$ cat src/rtl/alu_issue_arbiter_if.sv
// rtl/alu_issue_arbiter_if.sv - request, ALU and response bundle for the ALU issue arbiter
interface alu_issue_arbiter_if;
  logic        req0_valid;
  logic        req0_ready;
  logic [15:0] req0_a;
  logic [15:0] req0_b;
  logic [3:0]  req0_op;
  logic [1:0]  req0_mode;
  logic        req1_valid;
  logic        req1_ready;
  logic [15:0] req1_a;
  logic [15:0] req1_b;
  logic [3:0]  req1_op;
  logic [1:0]  req1_mode;
  logic [15:0] alu_a;
  logic [15:0] alu_b;
  logic [3:0]  alu_opcode;
  logic [1:0]  alu_mode;
  logic [31:0] alu_out;
  logic        alu_z;
  logic        alu_eq;
  logic        alu_gt;
  logic        rsp_valid;
  logic        rsp_ready;
  logic        rsp_id;
  logic [31:0] rsp_data;
  logic        rsp_z;
  logic        rsp_eq;
  logic        rsp_gt;
  logic        rsp_err;
  logic        busy;

  // Environment side: requesters, the ALU itself and the response consumer.
  modport master (
    output req0_valid, req0_a, req0_b, req0_op, req0_mode,
    output req1_valid, req1_a, req1_b, req1_op, req1_mode,
    input  req0_ready, req1_ready,
    input  alu_a, alu_b, alu_opcode, alu_mode,
    output alu_out, alu_z, alu_eq, alu_gt,
    input  rsp_valid, rsp_id, rsp_data, rsp_z, rsp_eq, rsp_gt, rsp_err, busy,
    output rsp_ready
  );

  modport slave (
    input  req0_valid, req0_a, req0_b, req0_op, req0_mode,
    input  req1_valid, req1_a, req1_b, req1_op, req1_mode,
    output req0_ready, req1_ready,
    output alu_a, alu_b, alu_opcode, alu_mode,
    input  alu_out, alu_z, alu_eq, alu_gt,
    output rsp_valid, rsp_id, rsp_data, rsp_z, rsp_eq, rsp_gt, rsp_err, busy,
    input  rsp_ready
  );
endinterface

$ cat src/rtl/alu_issue_arbiter.sv
// rtl/alu_issue_arbiter.sv - round-robin sharing of one 16-bit ALU between two requesters
module alu_issue_arbiter #(
  parameter int MUL_LAT = 2,
  parameter int DIV_LAT = 4
) (
  input logic               clk,
  input logic               rst,
  alu_issue_arbiter_if.slave bus
);

  typedef enum logic [1:0] {IDLE = 2'd0, EXEC = 2'd1, RESP = 2'd2} state_t;

  localparam logic [3:0] MUL_CNT = 4'(MUL_LAT - 1);
  localparam logic [3:0] DIV_CNT = 4'(DIV_LAT - 1);

  state_t      state, state_nxt;
  logic        rr_ptr;
  logic [3:0]  cnt;
  logic [15:0] op_a, op_b;
  logic [3:0]  op_code;
  logic [1:0]  op_mode;
  logic        op_id;
  logic        gnt0, gnt1, accept, capture;
  logic [15:0] sel_a, sel_b;
  logic [3:0]  sel_op, sel_cnt;
  logic [1:0]  sel_mode;
  logic        op_is_div;
  logic [31:0] rsp_data_q;
  logic        rsp_id_q, rsp_z_q, rsp_eq_q, rsp_gt_q, rsp_err_q;

  always_ff @(posedge clk or posedge rst) begin
    if (rst) state <= IDLE;
    else     state <= state_nxt;
  end

  always_comb begin
    state_nxt       = state;
    gnt0            = 1'b0;
    gnt1            = 1'b0;
    capture         = 1'b0;
    bus.req0_ready  = 1'b0;
    bus.req1_ready  = 1'b0;
    bus.alu_a       = 16'h0;
    bus.alu_b       = 16'h0;
    bus.alu_opcode  = 4'h0;
    bus.alu_mode    = 2'b11;
    bus.rsp_valid   = 1'b0;
    bus.busy        = (state != IDLE);
    case (state)
      IDLE: begin
        // The non-pointed requester wins only when the pointed one is idle.
        gnt0 = bus.req0_valid & (~rr_ptr | ~bus.req1_valid);
        gnt1 = bus.req1_valid & (rr_ptr | ~bus.req0_valid);
        bus.req0_ready = gnt0;
        bus.req1_ready = gnt1;
        if (gnt0 | gnt1) state_nxt = EXEC;
      end
      EXEC: begin
        bus.alu_a      = op_a;
        bus.alu_b      = op_b;
        bus.alu_opcode = op_code;
        bus.alu_mode   = op_mode;
        if (cnt == 4'd0) begin
          capture   = 1'b1;
          state_nxt = RESP;
        end
      end
      RESP: begin
        bus.rsp_valid = 1'b1;
        if (bus.rsp_ready) state_nxt = IDLE;
      end
      default: state_nxt = IDLE;
    endcase
  end

  assign accept   = gnt0 | gnt1;
  assign sel_a    = gnt1 ? bus.req1_a    : bus.req0_a;
  assign sel_b    = gnt1 ? bus.req1_b    : bus.req0_b;
  assign sel_op   = gnt1 ? bus.req1_op   : bus.req0_op;
  assign sel_mode = gnt1 ? bus.req1_mode : bus.req0_mode;

  // Divide by zero skips the long divide latency and errors out after one cycle.
  always_comb begin
    sel_cnt = 4'd0;
    if (sel_mode == 2'b00 && sel_op == 4'b0010)
      sel_cnt = MUL_CNT;
    else if (sel_mode == 2'b00 && sel_op == 4'b0100 && sel_b != 16'h0)
      sel_cnt = DIV_CNT;
  end

  assign op_is_div = (op_mode == 2'b00) && (op_code == 4'b0100);

  always_ff @(posedge clk or posedge rst) begin
    if (rst) begin
      rr_ptr     <= 1'b0;
      cnt        <= 4'd0;
      op_a       <= 16'h0;
      op_b       <= 16'h0;
      op_code    <= 4'h0;
      op_mode    <= 2'b00;
      op_id      <= 1'b0;
      rsp_data_q <= 32'h0;
      rsp_id_q   <= 1'b0;
      rsp_z_q    <= 1'b0;
      rsp_eq_q   <= 1'b0;
      rsp_gt_q   <= 1'b0;
      rsp_err_q  <= 1'b0;
    end else begin
      if (accept) begin
        op_a    <= sel_a;
        op_b    <= sel_b;
        op_code <= sel_op;
        op_mode <= sel_mode;
        op_id   <= gnt1;
        cnt     <= sel_cnt;
      end else if (state == EXEC && cnt != 4'd0) begin
        cnt <= cnt - 4'd1;
      end
      if (capture) begin
        rsp_id_q <= op_id;
        if (op_mode == 2'b11) begin
          {rsp_data_q, rsp_z_q, rsp_eq_q, rsp_gt_q, rsp_err_q} <= {32'h0, 3'b000, 1'b1};
        end else if (op_is_div && op_b == 16'h0) begin
          {rsp_data_q, rsp_z_q, rsp_eq_q, rsp_gt_q, rsp_err_q} <= {32'h0000_FFFF, 3'b000, 1'b1};
        end else begin
          {rsp_data_q, rsp_z_q, rsp_eq_q, rsp_gt_q, rsp_err_q} <=
            {bus.alu_out, bus.alu_z, bus.alu_eq, bus.alu_gt, 1'b0};
        end
      end
      if (state == RESP && bus.rsp_ready) rr_ptr <= ~rsp_id_q;
    end
  end

  assign bus.rsp_id   = rsp_id_q;
  assign bus.rsp_data = rsp_data_q;
  assign bus.rsp_z    = rsp_z_q;
  assign bus.rsp_eq   = rsp_eq_q;
  assign bus.rsp_gt   = rsp_gt_q;
  assign bus.rsp_err  = rsp_err_q;

endmodule

$ cat src/flat_wrapper.sv
// flat-port wrapper written by rule: the top's interface ports become plain ports
module alu_issue_arbiter_flat 
#(
  parameter int MUL_LAT = 2,
  parameter int DIV_LAT = 4
)
  (clk, rst, bus_req0_valid, bus_req0_a, bus_req0_b, bus_req0_op, bus_req0_mode, bus_req1_valid, bus_req1_a, bus_req1_b, bus_req1_op, bus_req1_mode, bus_req0_ready, bus_req1_ready, bus_alu_a, bus_alu_b, bus_alu_opcode, bus_alu_mode, bus_alu_out, bus_alu_z, bus_alu_eq, bus_alu_gt, bus_rsp_valid, bus_rsp_id, bus_rsp_data, bus_rsp_z, bus_rsp_eq, bus_rsp_gt, bus_rsp_err, bus_busy, bus_rsp_ready);
  alu_issue_arbiter_if bus_i ();
  input logic clk;
  input logic rst;
  input wire logic [$bits(bus_i.req0_valid)-1:0] bus_req0_valid;
  input wire logic [$bits(bus_i.req0_a)-1:0] bus_req0_a;
  input wire logic [$bits(bus_i.req0_b)-1:0] bus_req0_b;
  input wire logic [$bits(bus_i.req0_op)-1:0] bus_req0_op;
  input wire logic [$bits(bus_i.req0_mode)-1:0] bus_req0_mode;
  input wire logic [$bits(bus_i.req1_valid)-1:0] bus_req1_valid;
  input wire logic [$bits(bus_i.req1_a)-1:0] bus_req1_a;
  input wire logic [$bits(bus_i.req1_b)-1:0] bus_req1_b;
  input wire logic [$bits(bus_i.req1_op)-1:0] bus_req1_op;
  input wire logic [$bits(bus_i.req1_mode)-1:0] bus_req1_mode;
  output wire logic [$bits(bus_i.req0_ready)-1:0] bus_req0_ready;
  output wire logic [$bits(bus_i.req1_ready)-1:0] bus_req1_ready;
  output wire logic [$bits(bus_i.alu_a)-1:0] bus_alu_a;
  output wire logic [$bits(bus_i.alu_b)-1:0] bus_alu_b;
  output wire logic [$bits(bus_i.alu_opcode)-1:0] bus_alu_opcode;
  output wire logic [$bits(bus_i.alu_mode)-1:0] bus_alu_mode;
  input wire logic [$bits(bus_i.alu_out)-1:0] bus_alu_out;
  input wire logic [$bits(bus_i.alu_z)-1:0] bus_alu_z;
  input wire logic [$bits(bus_i.alu_eq)-1:0] bus_alu_eq;
  input wire logic [$bits(bus_i.alu_gt)-1:0] bus_alu_gt;
  output wire logic [$bits(bus_i.rsp_valid)-1:0] bus_rsp_valid;
  output wire logic [$bits(bus_i.rsp_id)-1:0] bus_rsp_id;
  output wire logic [$bits(bus_i.rsp_data)-1:0] bus_rsp_data;
  output wire logic [$bits(bus_i.rsp_z)-1:0] bus_rsp_z;
  output wire logic [$bits(bus_i.rsp_eq)-1:0] bus_rsp_eq;
  output wire logic [$bits(bus_i.rsp_gt)-1:0] bus_rsp_gt;
  output wire logic [$bits(bus_i.rsp_err)-1:0] bus_rsp_err;
  output wire logic [$bits(bus_i.busy)-1:0] bus_busy;
  input wire logic [$bits(bus_i.rsp_ready)-1:0] bus_rsp_ready;
  assign bus_i.req0_valid = bus_req0_valid;
  assign bus_i.req0_a = bus_req0_a;
  assign bus_i.req0_b = bus_req0_b;
  assign bus_i.req0_op = bus_req0_op;
  assign bus_i.req0_mode = bus_req0_mode;
  assign bus_i.req1_valid = bus_req1_valid;
  assign bus_i.req1_a = bus_req1_a;
  assign bus_i.req1_b = bus_req1_b;
  assign bus_i.req1_op = bus_req1_op;
  assign bus_i.req1_mode = bus_req1_mode;
  assign bus_req0_ready = bus_i.req0_ready;
  assign bus_req1_ready = bus_i.req1_ready;
  assign bus_alu_a = bus_i.alu_a;
  assign bus_alu_b = bus_i.alu_b;
  assign bus_alu_opcode = bus_i.alu_opcode;
  assign bus_alu_mode = bus_i.alu_mode;
  assign bus_i.alu_out = bus_alu_out;
  assign bus_i.alu_z = bus_alu_z;
  assign bus_i.alu_eq = bus_alu_eq;
  assign bus_i.alu_gt = bus_alu_gt;
  assign bus_rsp_valid = bus_i.rsp_valid;
  assign bus_rsp_id = bus_i.rsp_id;
  assign bus_rsp_data = bus_i.rsp_data;
  assign bus_rsp_z = bus_i.rsp_z;
  assign bus_rsp_eq = bus_i.rsp_eq;
  assign bus_rsp_gt = bus_i.rsp_gt;
  assign bus_rsp_err = bus_i.rsp_err;
  assign bus_busy = bus_i.busy;
  assign bus_i.rsp_ready = bus_rsp_ready;
  alu_issue_arbiter #(.MUL_LAT(MUL_LAT), .DIV_LAT(DIV_LAT)) u_core (.clk(clk), .rst(rst), .bus(bus_i));
endmodule
$ cat config.mk
export PLATFORM = asap7
export DESIGN_NAME = alu_issue_arbiter_flat
export DESIGN_NICKNAME = d
export VERILOG_FILES = /design/src/rtl/alu_issue_arbiter_if.sv /design/src/rtl/alu_issue_arbiter.sv /design/src/flat_wrapper.sv
export SDC_FILE = /design/constraint.sdc
export NUM_CORES = 1
export LEC_CHECK = 0
export ABC_AREA = 0
export BUFFER_PORTS_ARGS = -buffer_cell BUFx2_ASAP7_75t_R
export CORE_ASPECT_RATIO = 2
export CORE_MARGIN = 1
export CORE_UTILIZATION = 30
export CORNER = TC
export CTS_BUF_LIST = BUFx8_ASAP7_75t_R
export CTS_CLUSTER_DIAMETER = 50
export DETAILED_ROUTE_END_ITERATION = 8
export GPL_ROUTABILITY_DRIVEN = 1
export SYNTH_ARGS = -nofsm -noshare
export SYNTH_HDL_FRONTEND = slang
export SYNTH_SLANG_ARGS = --single-unit
$ cat constraint.sdc
# times in ps, capacitances in fF
create_clock -name clk -period 700 [get_ports clk]
set_input_delay 0 -clock clk [delete_from_list [all_inputs] [get_ports clk]]
set_output_delay 0 -clock clk [all_outputs]
set_load 10 [all_outputs]
=== Yosys cells after proc, flatten, opt, wreduce, memory -nomap -nowiden ===
Index checks and enable logic that the tools add are counted.
W data, S select, Z words.

* Register bits: 83
* Output and inout bits: 79

* $add $sub $neg: 1
* Equal/unequal tests: 9
* Multiplexer cells: 31
* Bitwise operators: 10
* Reductions and logical operators: 17

{| class="wikitable"
|+ Operator list
! cell !! number
|-
| $mux W16 || 4
|-
| $mux W32 || 2
|-
| $mux W4 || 5
|-
| $logic_not A16 Y1 || 1
|-
| $reduce_bool A16 Y1 || 1
|-
| $mux W1 || 13
|-
| $mux W2 || 6
|-
| $eq A4 B3 Y1 const B || 2
|-
| $logic_and A1 B1 Y1 || 7
|-
| $logic_not A2 Y1 || 3
|-
| $pmux W2 S3 || 1
|-
| $eq A2 B2 Y1 const B || 2
|-
| $eq A4 B2 Y1 const B || 1
|-
| $logic_not A4 Y1 || 1
|-
| $ne A2 B1 Y1 const B || 2
|-
| $not A1 Y1 || 4
|-
| $or A1 B1 Y1 || 4
|-
| $reduce_bool A2 Y1 || 2
|-
| $reduce_bool A4 Y1 || 1
|-
| $sub A4 B1 Y4 const B || 1
|-
| $reduce_and A3 Y1 || 1
|-
| $and A1 B1 Y1 || 2
|-
| $eq A2 B1 Y1 const B || 1
|-
| $ne A2 B2 Y1 const B || 1
|}

=== Depth between registers and ports, before layout ===
Gate-level depths: netlist of the first run.

* Word-level depth: 11
* Mapped depth: 9
* Depth with buffers taken out: 8

=== Least setup slack after synthesis of the first run ===
No wires, ideal clock.

* Path kind: flip-flop to flip-flop
* Start: reg u_core.state[1]
* End: reg u_core.cnt[0]
* Library setup time: 27.3 ps
* Arrival: 286.7 ps
* Setup slack: 386.0 ps
* Cell stages (with the launch flop): 10
* Buffers on the path: 1
* Clock period less this slack: 314.0 ps
* Cell sequence: DFFASRHQNx1 -> BUFx6f -> AND2x4 -> INVx4 -> OR3x2 -> INVx3 -> OR5x1 -> AO222x2 -> AOI211x1 -> OAI22x1

* Cells in the longest elaborated chain, start to end: 9

{| class="wikitable"
|+ RTL lines
! item !! line !! RTL
|-
| start: declaration || alu_issue_arbiter.sv:16 || <nowiki>state_t state, state_nxt;</nowiki>
|-
| start signal: assignment || alu_issue_arbiter.sv:33 || <nowiki>else state <= state_nxt;</nowiki>
|-
| $logic_not A2 Y1 * || - ||
|-
| $mux W1 * || - ||
|-
| net bus_req1_ready || flat_wrapper.sv:22 || <nowiki>output wire logic [$bits(bus_i.req1_ready)-1:0] bus_req1_ready;</nowiki>
|-
| $mux W4 / $mux W2 (equally long branches) || alu_issue_arbiter.sv:79, alu_issue_arbiter.sv:80 ||
|-
| $eq A4 B3 Y1 / $logic_not A2 Y1 (equally long branches) || alu_issue_arbiter.sv:87, alu_issue_arbiter.sv:85 ||
|-
| $logic_and A1 B1 Y1 (2 in a row) || alu_issue_arbiter.sv:87 || <nowiki>else if (sel_mode == 2'b00 && sel_op == 4'b0100 && sel_b != 16'h0)</nowiki>
|-
| $mux W2 || alu_issue_arbiter.sv:87 ||
|-
| $mux W4 || alu_issue_arbiter.sv:85 || <nowiki>if (sel_mode == 2'b00 && sel_op == 4'b0010)</nowiki>
|-
| $mux W4 || alu_issue_arbiter.sv:109 || <nowiki>if (accept) begin</nowiki>
|-
| end signal: assignment || alu_issue_arbiter.sv:115 || <nowiki>cnt <= sel_cnt;</nowiki>
|-
| end signal: assignment || alu_issue_arbiter.sv:117 || <nowiki>cnt <= cnt - 4'd1;</nowiki>
|-
| end: declaration || alu_issue_arbiter.sv:18 || <nowiki>logic [3:0] cnt;</nowiki>
|}

The timed path passes the listed nets; every way through them passes the cells marked *.
A chain may end at the register's enable or synchronous reset.

=== Worst setup path after layout of the first run ===
* Start: reg u_core.state[1]
* End: reg u_core.op_a[4]

* Cells in the longest elaborated chain, start to end: 3

{| class="wikitable"
|+ RTL lines
! item !! line !! RTL
|-
| $logic_not A2 Y1 * || alu_issue_arbiter.sv:49 || <nowiki>case (state)</nowiki>
|-
| $mux W1 || alu_issue_arbiter.sv:49 ||
|-
| $mux W16 / $or A1 B1 Y1 (equally long branches) || alu_issue_arbiter.sv:77, alu_issue_arbiter.sv:76 ||
|-
| end signal: assignment || alu_issue_arbiter.sv:110 || <nowiki>op_a <= sel_a;</nowiki>
|-
| end: declaration || alu_issue_arbiter.sv:19 || <nowiki>logic [15:0] op_a, op_b;</nowiki>
|}

Every way passes the cells marked *; elsewhere a longest branch is shown, timed or not.

==> results of run 1 <==
==> Yosys cell counts (2+ instances only) <==
cell	n
DFFASRHQNx1	83
INVx1	81
NAND2x1	43
AOI21x1	40
NOR2x1	38
OA211x2	37
OA21x2	22
BUFx2	20
AO21x1	19
AO22x2	12
AND4x1	8
BUFx3	8
OR3x1	8
OR4x1	8
AO22x1	7
AND3x1	6
OAI21x1	6
AND2x2	5
OAI22x1	2
OR5x1	2
==> power by group <==
group / leakage, uW / internal, uW / switching [uW]
Sequential: 0.0145 / 227 / 52.0
Combinational: 0.0571 / 248 / 470
Clock: 0.00288 / 48.8 / 56.9
==> how the worst max path moves through the flow <==
stage,endpoint,slack (ps),depth (start not counted)
floorplan,u_core.cnt[0],386,9
global route,u_core.op_a[2],253,9
CTS,u_core.bus.rsp_data[24],270,7
finish,u_core.op_a[4],268,8
global placement,u_core.bus.rsp_gt,291,6
detailed placement,u_core.bus.rsp_data[20],291,6
==> area by class of cell <==
class / count / area [um2] / area share, %
clock buffers: 9 / 1.57 / 1.51
clock inverters: 7 / 0.831 / 0.796
inverters: 83 / 3.73 / 3.58
multi-input cells: 270 / 28.2 / 27.0
flip-flops and latches: 83 / 31.5 / 30.1
well taps: 154 / 4.49 / 4.30
tie cells: 83 / 3.63 / 3.48
repair buffers: 417 / 30.5 / 29.2
==> layer usage <==
metal	share of wire [%]	vias to the layer above
M1	-	2435
M2	31	3360
M3	53	344
M4	10	97
M5	5.0	0
M6	0	0
M7	0	-
==> kinds of logic (layout without fill, tap and decap cells) <==
kind of cell | after synthesis | count (layout) | synth area share (%)
compound gates | 148 | 148 | 25.9
other cells | 1 | 83 | 0.0666
simple gates | 122 | 122 | 17.0
buf+inv | 112 | 516 | 9.14
flops | 83 | 83 | 47.9
==> flip-flops by register name, summed over array words and instances (netlist names) <==
register	flops
u_core.bus.rsp_err	1
u_core.op_b	16
u_core.bus.rsp_eq	1
u_core.op_id	1
u_core.bus.rsp_data	32
u_core.bus.rsp_gt	1
u_core.op_code	4
u_core.cnt	4
u_core.bus.rsp_id	1
u_core.rr_ptr	1
u_core.state	2
u_core.op_a	16
u_core.op_mode	2
u_core.bus.rsp_z	1
==> metrics by stage <==
stage               instance area, um2  std cells  util [%]
CTS                                101       1066      46.8
global placement                  86.1        872      39.7
detailed placement                86.1        872      39.7
global route                       104       1106      48.2
floorplan                         69.3        548         -
finish                             104       1106      48.2
==> worst max-delay path: stages, from the launching register on <==
cell and delay (ps):
DFFASRHQNx1 83, AND2x4 33, INVx4 9, OR3x2 78, BUFx3 80, OA211x2 57, BUFx2 22, AOI21x1 12
BUFx2 25
==> flow_metrics.env, run 1 <==
export IMPL_track_usage_pct=8.20
export IMPL_gr_usage_m2_pct=14.9
export IMPL_worstMarginPinSlew_ps=237
export IMPL_ctsHtreeMaxLevel=3
export IMPL_syn_inst=466
export IMPL_drt_iter0_markers=111
export IMPL_yosysWarningCount=1
export IMPL_critPathLaunchType="flop"
export IMPL_gr_usage_m4_pct=3.80
export IMPL_m3_length_um=1030
export IMPL_use_m3_pct=17.7
export IMPL_hold_end="u_core.op_b[13]"
export IMPL_r2r_start="u_core.state[1]"
export IMPL_slew_viol_final=0
export IMPL_antenna_cells=0
export IMPL_fmax_mhz=2320
export IMPL_seq_area_frac_synth_pct=47.9
export IMPL_viasPerCell=5.64
export IMPL_ys_types=31
export IMPL_num_vias=6236
export IMPL_async_reset_ff_share_pct=100
export IMPL_numPortBuffers=194
export IMPL_initial_core_util_pct=30.3
export IMPL_worstHoldStart="bus_req0_b[13]"
export IMPL_fillers=1140
export IMPL_finalHoldViolCount=0
export IMPL_place_congestion=0.515
export IMPL_ctsHoldBuffers=178
export IMPL_finalSetupViolCount=0
export IMPL_wl_m2_um=606
export IMPL_period_share_pct=61.7
export IMPL_cp_arrival_ps=470
export IMPL_rrSetupSlack_ps=268
export IMPL_syn_area_um2=65.7
export IMPL_root_buffer="BUFx8"
export IMPL_core_area_um2=217
export IMPL_maxCapViolations=0
export IMPL_leakage_uw=0.0744
export IMPL_yosys_area_top_type="DFFASRHQNx1"
export IMPL_busiest_layer="M3"
export IMPL_cts_tree="done"
export IMPL_layout_common_cells="BUFx2 (412), DFFASRHQNx1 (83), TIEHIx1 (83), INVx1 (80), NAND2x1 (43)"
export IMPL_synth_main_ff_cell="DFFASRHQNx1"
export IMPL_worstSetupPathType="reg2reg"
export IMPL_nets=1063
export IMPL_rows=77
export IMPL_synth_seq_cells=83
export IMPL_critPathMaxFanout=45
export IMPL_reg2regPathDepth=8
export IMPL_layout_min_cycle_time_ps=432
export IMPL_whs_ps=0.660
export IMPL_grt_max_degree=48
export IMPL_totalWireLength_um=1930
export IMPL_clock_path_buffers=2
export IMPL_m4_length_um=198
export IMPL_drc_errors=0
export IMPL_clock_sinks=83
export IMPL_worstSetupStartpoint="u_core.state[1]"
export IMPL_hold_path_class="in2reg"
export IMPL_dp_slack_ps=291
export IMPL_ir_worst_vdd_mv=4.11
export IMPL_slew_headroom_pct=25.8
export IMPL_final_setup_skew_ps=4.19
export IMPL_grt_pass1_wl_um=2940
export IMPL_routedWlPerCell_um=1.74
export IMPL_hold_depth=5
export IMPL_postRouteAntennaNets=0
export IMPL_setup_ws_ps=268
export IMPL_worstPathRequired_ps=739
export IMPL_die_area_um2=286
export IMPL_grt_remaining_overflow=0
export IMPL_avgSynthCellArea_um2=0.141
export IMPL_drive_gt1_share_pct=54.1
export IMPL_endpoint_kind="flop"
export IMPL_path_clk_slew_ps=20
export IMPL_r2r_end="u_core.op_a[4]"
export IMPL_dieHeight_um=22.9
export IMPL_io_pin_count=195
export IMPL_rsz0062_at_grt="false"
export IMPL_finalSetupTns_ps=0
export IMPL_cts_setup_buffers=0
export IMPL_power_density_nw_per_um2=10600
export IMPL_status="complete, no violations"
export IMPL_syn_to_final_growth_pct=58.9
export IMPL_first_pass_iters=4
export IMPL_clock_latency_ps=57
export IMPL_hpwl_um=1370
export IMPL_die_x_um=12.5
export IMPL_cts_buffers=9
export IMPL_power_uw=1100
export IMPL_netlist_area_leader_share_pct=47.9
export IMPL_grt_pass1_vias=5985
export IMPL_final_common_cell="BUFx2"
export IMPL_synthTopCellsByArea="DFFASRHQNx1 (48%), AOI21x1 (7.1%), OA211x2 (6.6%), NAND2x1 (5.7%), INVx1 (5.4%)"
export IMPL_ctsResizeCount=0
Power figures use the tool's default switching activity.
==> run 2: changes to the inputs <==
==> constraint.sdc (replaced) <==
# times in ps, capacitances in fF
create_clock -name clk -period 399 [get_ports clk]
set_input_delay 0 -clock clk [delete_from_list [all_inputs] [get_ports clk]]
set_output_delay 0 -clock clk [all_outputs]
set_load 10 [all_outputs]
==> run 2 against run 1 <==
  * Worst hold slack gained 2.0 ps
  * Sequential power increased by 74%
  * Clock power is 69% higher
  * Global-route usage grew 0.17 points
  * Largest cell class unchanged
  * Critical endpoint is now u_core.op_a[3]
  * Clock skew down 0.13 ps
==> flow_metrics.env, run 2 (synthesized netlist as in run 1, its figures left out) <==
export IMPL_status="complete, no violations"
export IMPL_finalSetupViolCount=0
export IMPL_rsz0062_at_grt="false"
export IMPL_path_clk_slew_ps=17
export IMPL_drive_gt1_share_pct=52.9
export IMPL_worstPathBufferInverterCount=3
export IMPL_power_density_nw_per_um2=18600
export IMPL_root_buffer="BUFx8"
export IMPL_numPortBuffers=194
export IMPL_critPathTopFamily="buffers and inverters"
export IMPL_layout_common_cells="BUFx2 (386), DFFASRHQNx1 (83), TIEHIx1 (83), INVx1 (82), NAND2x1 (43)"
export IMPL_cp_arrival_ps=403
export IMPL_worstPathRequired_ps=440
export IMPL_viasPerCell=5.60
export IMPL_totalWireLength_um=1910
export IMPL_combPwrFrac_pct=65.3
export IMPL_finalHoldViolCount=0
export IMPL_dieHeight_um=22.9
export IMPL_multi_input_area_um2=28.2
export IMPL_grt_remaining_overflow=0
export IMPL_fmax_mhz=2760
export IMPL_final_common_cell="BUFx2"
export IMPL_endpoint_kind="flop"
export IMPL_drt_iter0_markers=107
export IMPL_ir_worst_vdd_mv=7.54
export IMPL_hpwl_um=1380
export IMPL_io_pin_count=195
export IMPL_path_common_cell="BUFx2"
export IMPL_worstMarginPinSlew_ps=177
export IMPL_largest_register_ffs=32
export IMPL_die_x_um=12.5
export IMPL_core_area_um2=217
export IMPL_die_area_um2=286
export IMPL_slew_viol_final=0
export IMPL_maxCapViolations=0
export IMPL_track_usage_pct=8.37
export IMPL_drc_errors=0
export IMPL_postRouteAntennaNets=0
export IMPL_setup_ws_ps=36.0
export IMPL_slew_headroom_pct=44.8
export IMPL_rows=77
export IMPL_worstSetupPathType="reg2reg"
export IMPL_cp_slowest_cell="DFFASRHQNx1"
export IMPL_critPathMaxFanout=37
export IMPL_dp_slack_ps=68.1
export IMPL_clock_sinks=83
export IMPL_regArea_um2=31.5
export IMPL_nets=1044
export IMPL_finalSetupTns_ps=0
export IMPL_place_inst=879
export IMPL_ctsHtreeMaxLevel=3
export IMPL_stdcell_count=1087
export IMPL_fillers=1078
export IMPL_ctsResizeCount=0
export IMPL_initial_core_util_pct=30.3
export IMPL_layout_min_cycle_time_ps=363
export IMPL_internal_power_uw=913
export IMPL_slowest_delay_ps=73
export IMPL_cts_buffers=9
export IMPL_switching_share_pct=52.4
export IMPL_grt_pass1_vias=6102
export IMPL_grt_max_degree=57
export IMPL_grt_pass1_wl_um=3000
export IMPL_whs_ps=2.63
export IMPL_path_cells="AND2x2 > OR3x2 > BUFx3 > OA211x2 > BUFx2 > AOI21x1 > BUFx2"
export IMPL_leakage_uw=0.0735
export IMPL_clock_latency_ps=56
export IMPL_routedWlPerCell_um=1.76
export IMPL_critPathLaunchType="flop"
export IMPL_p_switching_uw=1000
export IMPL_power_uw=1920
export IMPL_seq_power_share_pct=25.3
export IMPL_period_share_pct=91.0
export IMPL_place_congestion=0.541
export IMPL_num_vias=6086
export IMPL_antenna_cells=0
export IMPL_hold_path_class="in2reg"
export IMPL_first_pass_iters=4
export IMPL_cts_setup_buffers=0
export IMPL_clock_path_buffers=2
export IMPL_p_clk_share_pct=9.3
export IMPL_syn_to_final_growth_pct=56.5
export IMPL_ctsHoldBuffers=180
export IMPL_cts_tree="done"
export IMPL_final_setup_skew_ps=4.07
==> run 2: through the flow <==
step / util [%] / area (um2)
after floorplan: - / 69.3
after global placement: 40.0 / 86.7
after detailed placement: 40.0 / 86.7
after CTS: 47.1 / 102
after global routing: 47.5 / 103
final: 47.5 / 103
==> run 2: worst reg2reg max path, stage by stage (launching register included) <==
cell,delay (ps)
DFFASRHQNx1,73
AND2x2,34
OR3x2,57
BUFx3,63
OA211x2,67
BUFx2,22
AOI21x1,12
BUFx2,21
==> run 2: path summary, 6_finish.rpt <==
check	cells after the start	to	startpoint	slack (ps)
setup / recovery	7	u_core.op_a[3]	u_core.rr_ptr	36
hold / removal	4	u_core.op_code[1]	bus_req1_op[1]	3
setup reg to reg	7	u_core.op_a[3]	u_core.rr_ptr	36
hold reg to reg	1	u_core.bus.rsp_err	u_core.bus.rsp_err	59
max in group asynchronous	5	u_core.op_mode[1]	rst	276
min in group asynchronous	4	u_core.bus.rsp_data[31]	rst	14
==> run 2: layout make-up <==
class                   instances  share of cell area (%)
clock inverters                 6                   0.383
inverters                      83                    3.63
multi-input cells             270                    27.4
flip-flops and latches         83                    30.6
repair buffers                398                    28.4
tie cells                      83                    3.53
clock buffers                  10                    1.70
well taps                     154                    4.37
==> run 2: power by group through the flow <==
stage | sequential (uW) | clock [uW] | combinational, uW
after floorplan | 480 | 0 | 929
after global placement | 492 | 0 | 1130
after detailed placement | 493 | 0 | 1130
after CTS | 487 | 184 | 1250
after global routing | 493 | 191 | 1300
final | 486 | 179 | 1250
==> run 2: routing by layer <==
metal	up-vias	GRT usage (%)	wire, um
M7	-	0	0
M6	0	0	0
M3	345	18.4	1010
M1	2397	-	-
M2	3260	15.7	615
M5	0	3.07	82
M4	84	3.55	200
==> run 3: changes to the inputs <==
--- a/config.mk
+++ b/config.mk
@@ -7,8 +7,9 @@
 export LEC_CHECK = 0
 export ABC_AREA = 0
 export BUFFER_PORTS_ARGS = -buffer_cell BUFx2_ASAP7_75t_R
-export CORE_ASPECT_RATIO = 2
-export CORE_MARGIN = 1
+export CAP_MARGIN = 20
+export CORE_ASPECT_RATIO = 0.75
+export CORE_MARGIN = 1.2
 export CORE_UTILIZATION = 30
 export CORNER = TC
 export CTS_BUF_LIST = BUFx8_ASAP7_75t_R
==> run 3 against run 2 <==
  * The flow now finishes with violations (hold timing)
  * Clock-buffer cell count did not move
  * Largest cell class unchanged
  * Die area rose by 3.8%
  * Power is 1.0% lower
  * Final area decreased by 3.6%
  * Sequential share of layout area is 1.1 points higher
==> flow_metrics.env, run 3 (synthesized netlist as in run 1, its figures left out) <==
export IMPL_reg2regPathDepth=8
export IMPL_rows=46
export IMPL_track_usage_pct=8.02
export IMPL_rsz0062_at_grt="false"
export IMPL_finalSetupViolCount=0
export IMPL_drt_iter0_markers=161
export IMPL_cp_arrival_ps=399
export IMPL_fmax_mhz=2780
export IMPL_drive_gt1_share_pct=51.7
export IMPL_cts_buffers=9
export IMPL_clock_sinks=83
export IMPL_viasPerCell=6.09
export IMPL_slew_viol_final=0
export IMPL_maxCapViolations=0
export IMPL_wl_m2_um=810
export IMPL_layout_min_cycle_time_ps=360
export IMPL_grt_max_degree=41
export IMPL_whs_ps=-1.33
export IMPL_multi_input_area_um2=28.2
export IMPL_hpwl_um=1430
export IMPL_largest_register_ffs=32
export IMPL_place_congestion=0.552
export IMPL_ir_worst_vdd_mv=4.20
export IMPL_syn_to_final_growth_pct=51.0
export IMPL_cts_setup_buffers=0
export IMPL_worstMarginPinSlew_ps=191
export IMPL_place_inst=815
export IMPL_critPathLaunchType="flop"
export IMPL_violations="hold timing"
export IMPL_postRouteAntennaNets=0
export IMPL_layout_common_cells="BUFx2 (361), DFFASRHQNx1 (83), TIEHIx1 (83), INVx1 (81), NAND2x1 (43)"
export IMPL_regArea_um2=31.5
export IMPL_ctsResizeCount=0
export IMPL_antenna_cells=0
export IMPL_power_density_nw_per_um2=19100
export IMPL_nets=1017
export IMPL_totalWireLength_um=1960
export IMPL_path_clk_slew_ps=19
export IMPL_io_pin_count=195
export IMPL_final_setup_skew_ps=4.06
export IMPL_root_buffer="BUFx8"
export IMPL_ctsHtreeMaxLevel=3
export IMPL_m4_length_um=302
export IMPL_leakage_uw=0.0717
export IMPL_hold_path_class="in2async"
export IMPL_m3_length_um=788
export IMPL_numPortBuffers=194
export IMPL_clock_path_buffers=2
export IMPL_slew_headroom_pct=40.2
export IMPL_cts_tree="done"
export IMPL_finalHoldViolCount=3
export IMPL_final_common_cell="BUFx2"
export IMPL_status="complete, but fails checks"
export IMPL_critPathMaxFanout=38
export IMPL_clock_latency_ps=55
export IMPL_die_area_um2=296
export IMPL_worstSetupPathType="reg2reg"
export IMPL_initial_core_util_pct=31.1
export IMPL_dieHeight_um=15.2
export IMPL_finalSetupTns_ps=0
export IMPL_endpoint_kind="flop"
export IMPL_core_area_um2=211
export IMPL_worstPathRequired_ps=438
export IMPL_num_vias=6077
export IMPL_r2r_end="u_core.op_a[7]"
export IMPL_first_pass_iters=4
export IMPL_r2r_start="u_core.state[1]"
export IMPL_fillers=1046
export IMPL_period_share_pct=90.3
export IMPL_drc_errors=0
export IMPL_grt_pass1_vias=5681
export IMPL_grt_pass1_wl_um=3040
export IMPL_grt_remaining_overflow=0
export IMPL_rrSetupSlack_ps=39
export IMPL_die_x_um=19.5
export IMPL_stdcell_count=998
export IMPL_routedWlPerCell_um=1.96
==> run 3: worst max path at each step <==
stage                     cells past startpoint            start  slack, ps                       to
after global routing                          8  u_core.state[1]         29           u_core.op_a[7]
after detailed placement                      8  u_core.state[1]         61            u_core.cnt[0]
final                                         8  u_core.state[1]         39           u_core.op_a[7]
after floorplan                               9  u_core.state[1]         85            u_core.cnt[0]
after CTS                                     7  u_core.op_b[14]         42  u_core.bus.rsp_data[17]
after global placement                        6  u_core.op_b[14]         63  u_core.bus.rsp_data[30]
==> run 3: critical path: stages, from the launching register on <==
cell and delay (ps):
DFFASRHQNx1 82, AND2x4 33, INVx4 9, OR3x2 63
BUFx6f 45, OA211x2 45, BUFx2 22, AOI21x1 11
BUFx2 21
==> run 3: where the power goes <==
group	leakage [uW]	internal (uW)	switching, uW
clock	0.00295	92.1	94.6
sequential	0.0145	398	90.4
combinational	0.0543	402	820
==> run 3: layout make-up <==
type / count / share of cell area, %
flip-flops and latches: 83 / 31.7
multi-input cells: 270 / 28.4
repair buffers: 371 / 27.5
inverters: 83 / 3.75
tie cells: 83 / 3.66
well taps: 92 / 2.71
clock buffers: 10 / 1.76
clock inverters: 6 / 0.500
==> run 3: per-stage QoR <==
| stage | area [um2] | worst slack [ps] | power (uW) | util [%] |
|---|---|---|---|---|
| after floorplan | 69.3 | 85.0 | 1410 | - |
| after global placement | 84.8 | 62.7 | 1620 | 40.1 |
| after detailed placement | 84.8 | 60.6 | 1620 | 40.1 |
| after CTS | 99.1 | 42.4 | 1900 | 46.9 |
| after global routing | 99.2 | 28.8 | 1960 | 46.9 |
| final | 99.2 | 38.9 | 1900 | 46.9 |
==> run 3: repair_timing <==
action	CTS	global route
hold buffers	166	1
endpoints found under the setup margin	0	0
hold endpoints to repair	113	1
==> run 3: layer usage <==
layer / part of all wire (%) / vias up / GRT usage [%]
M4: 15 / 68 / 5.21
M7: 0 / - / 0
M2: 41 / 3231 / 19.1
M6: 0 / 0 / 0
M5: 3.0 / 0 / 1.56
M1: - / 2343 / -
M3: 40 / 435 / 13.7
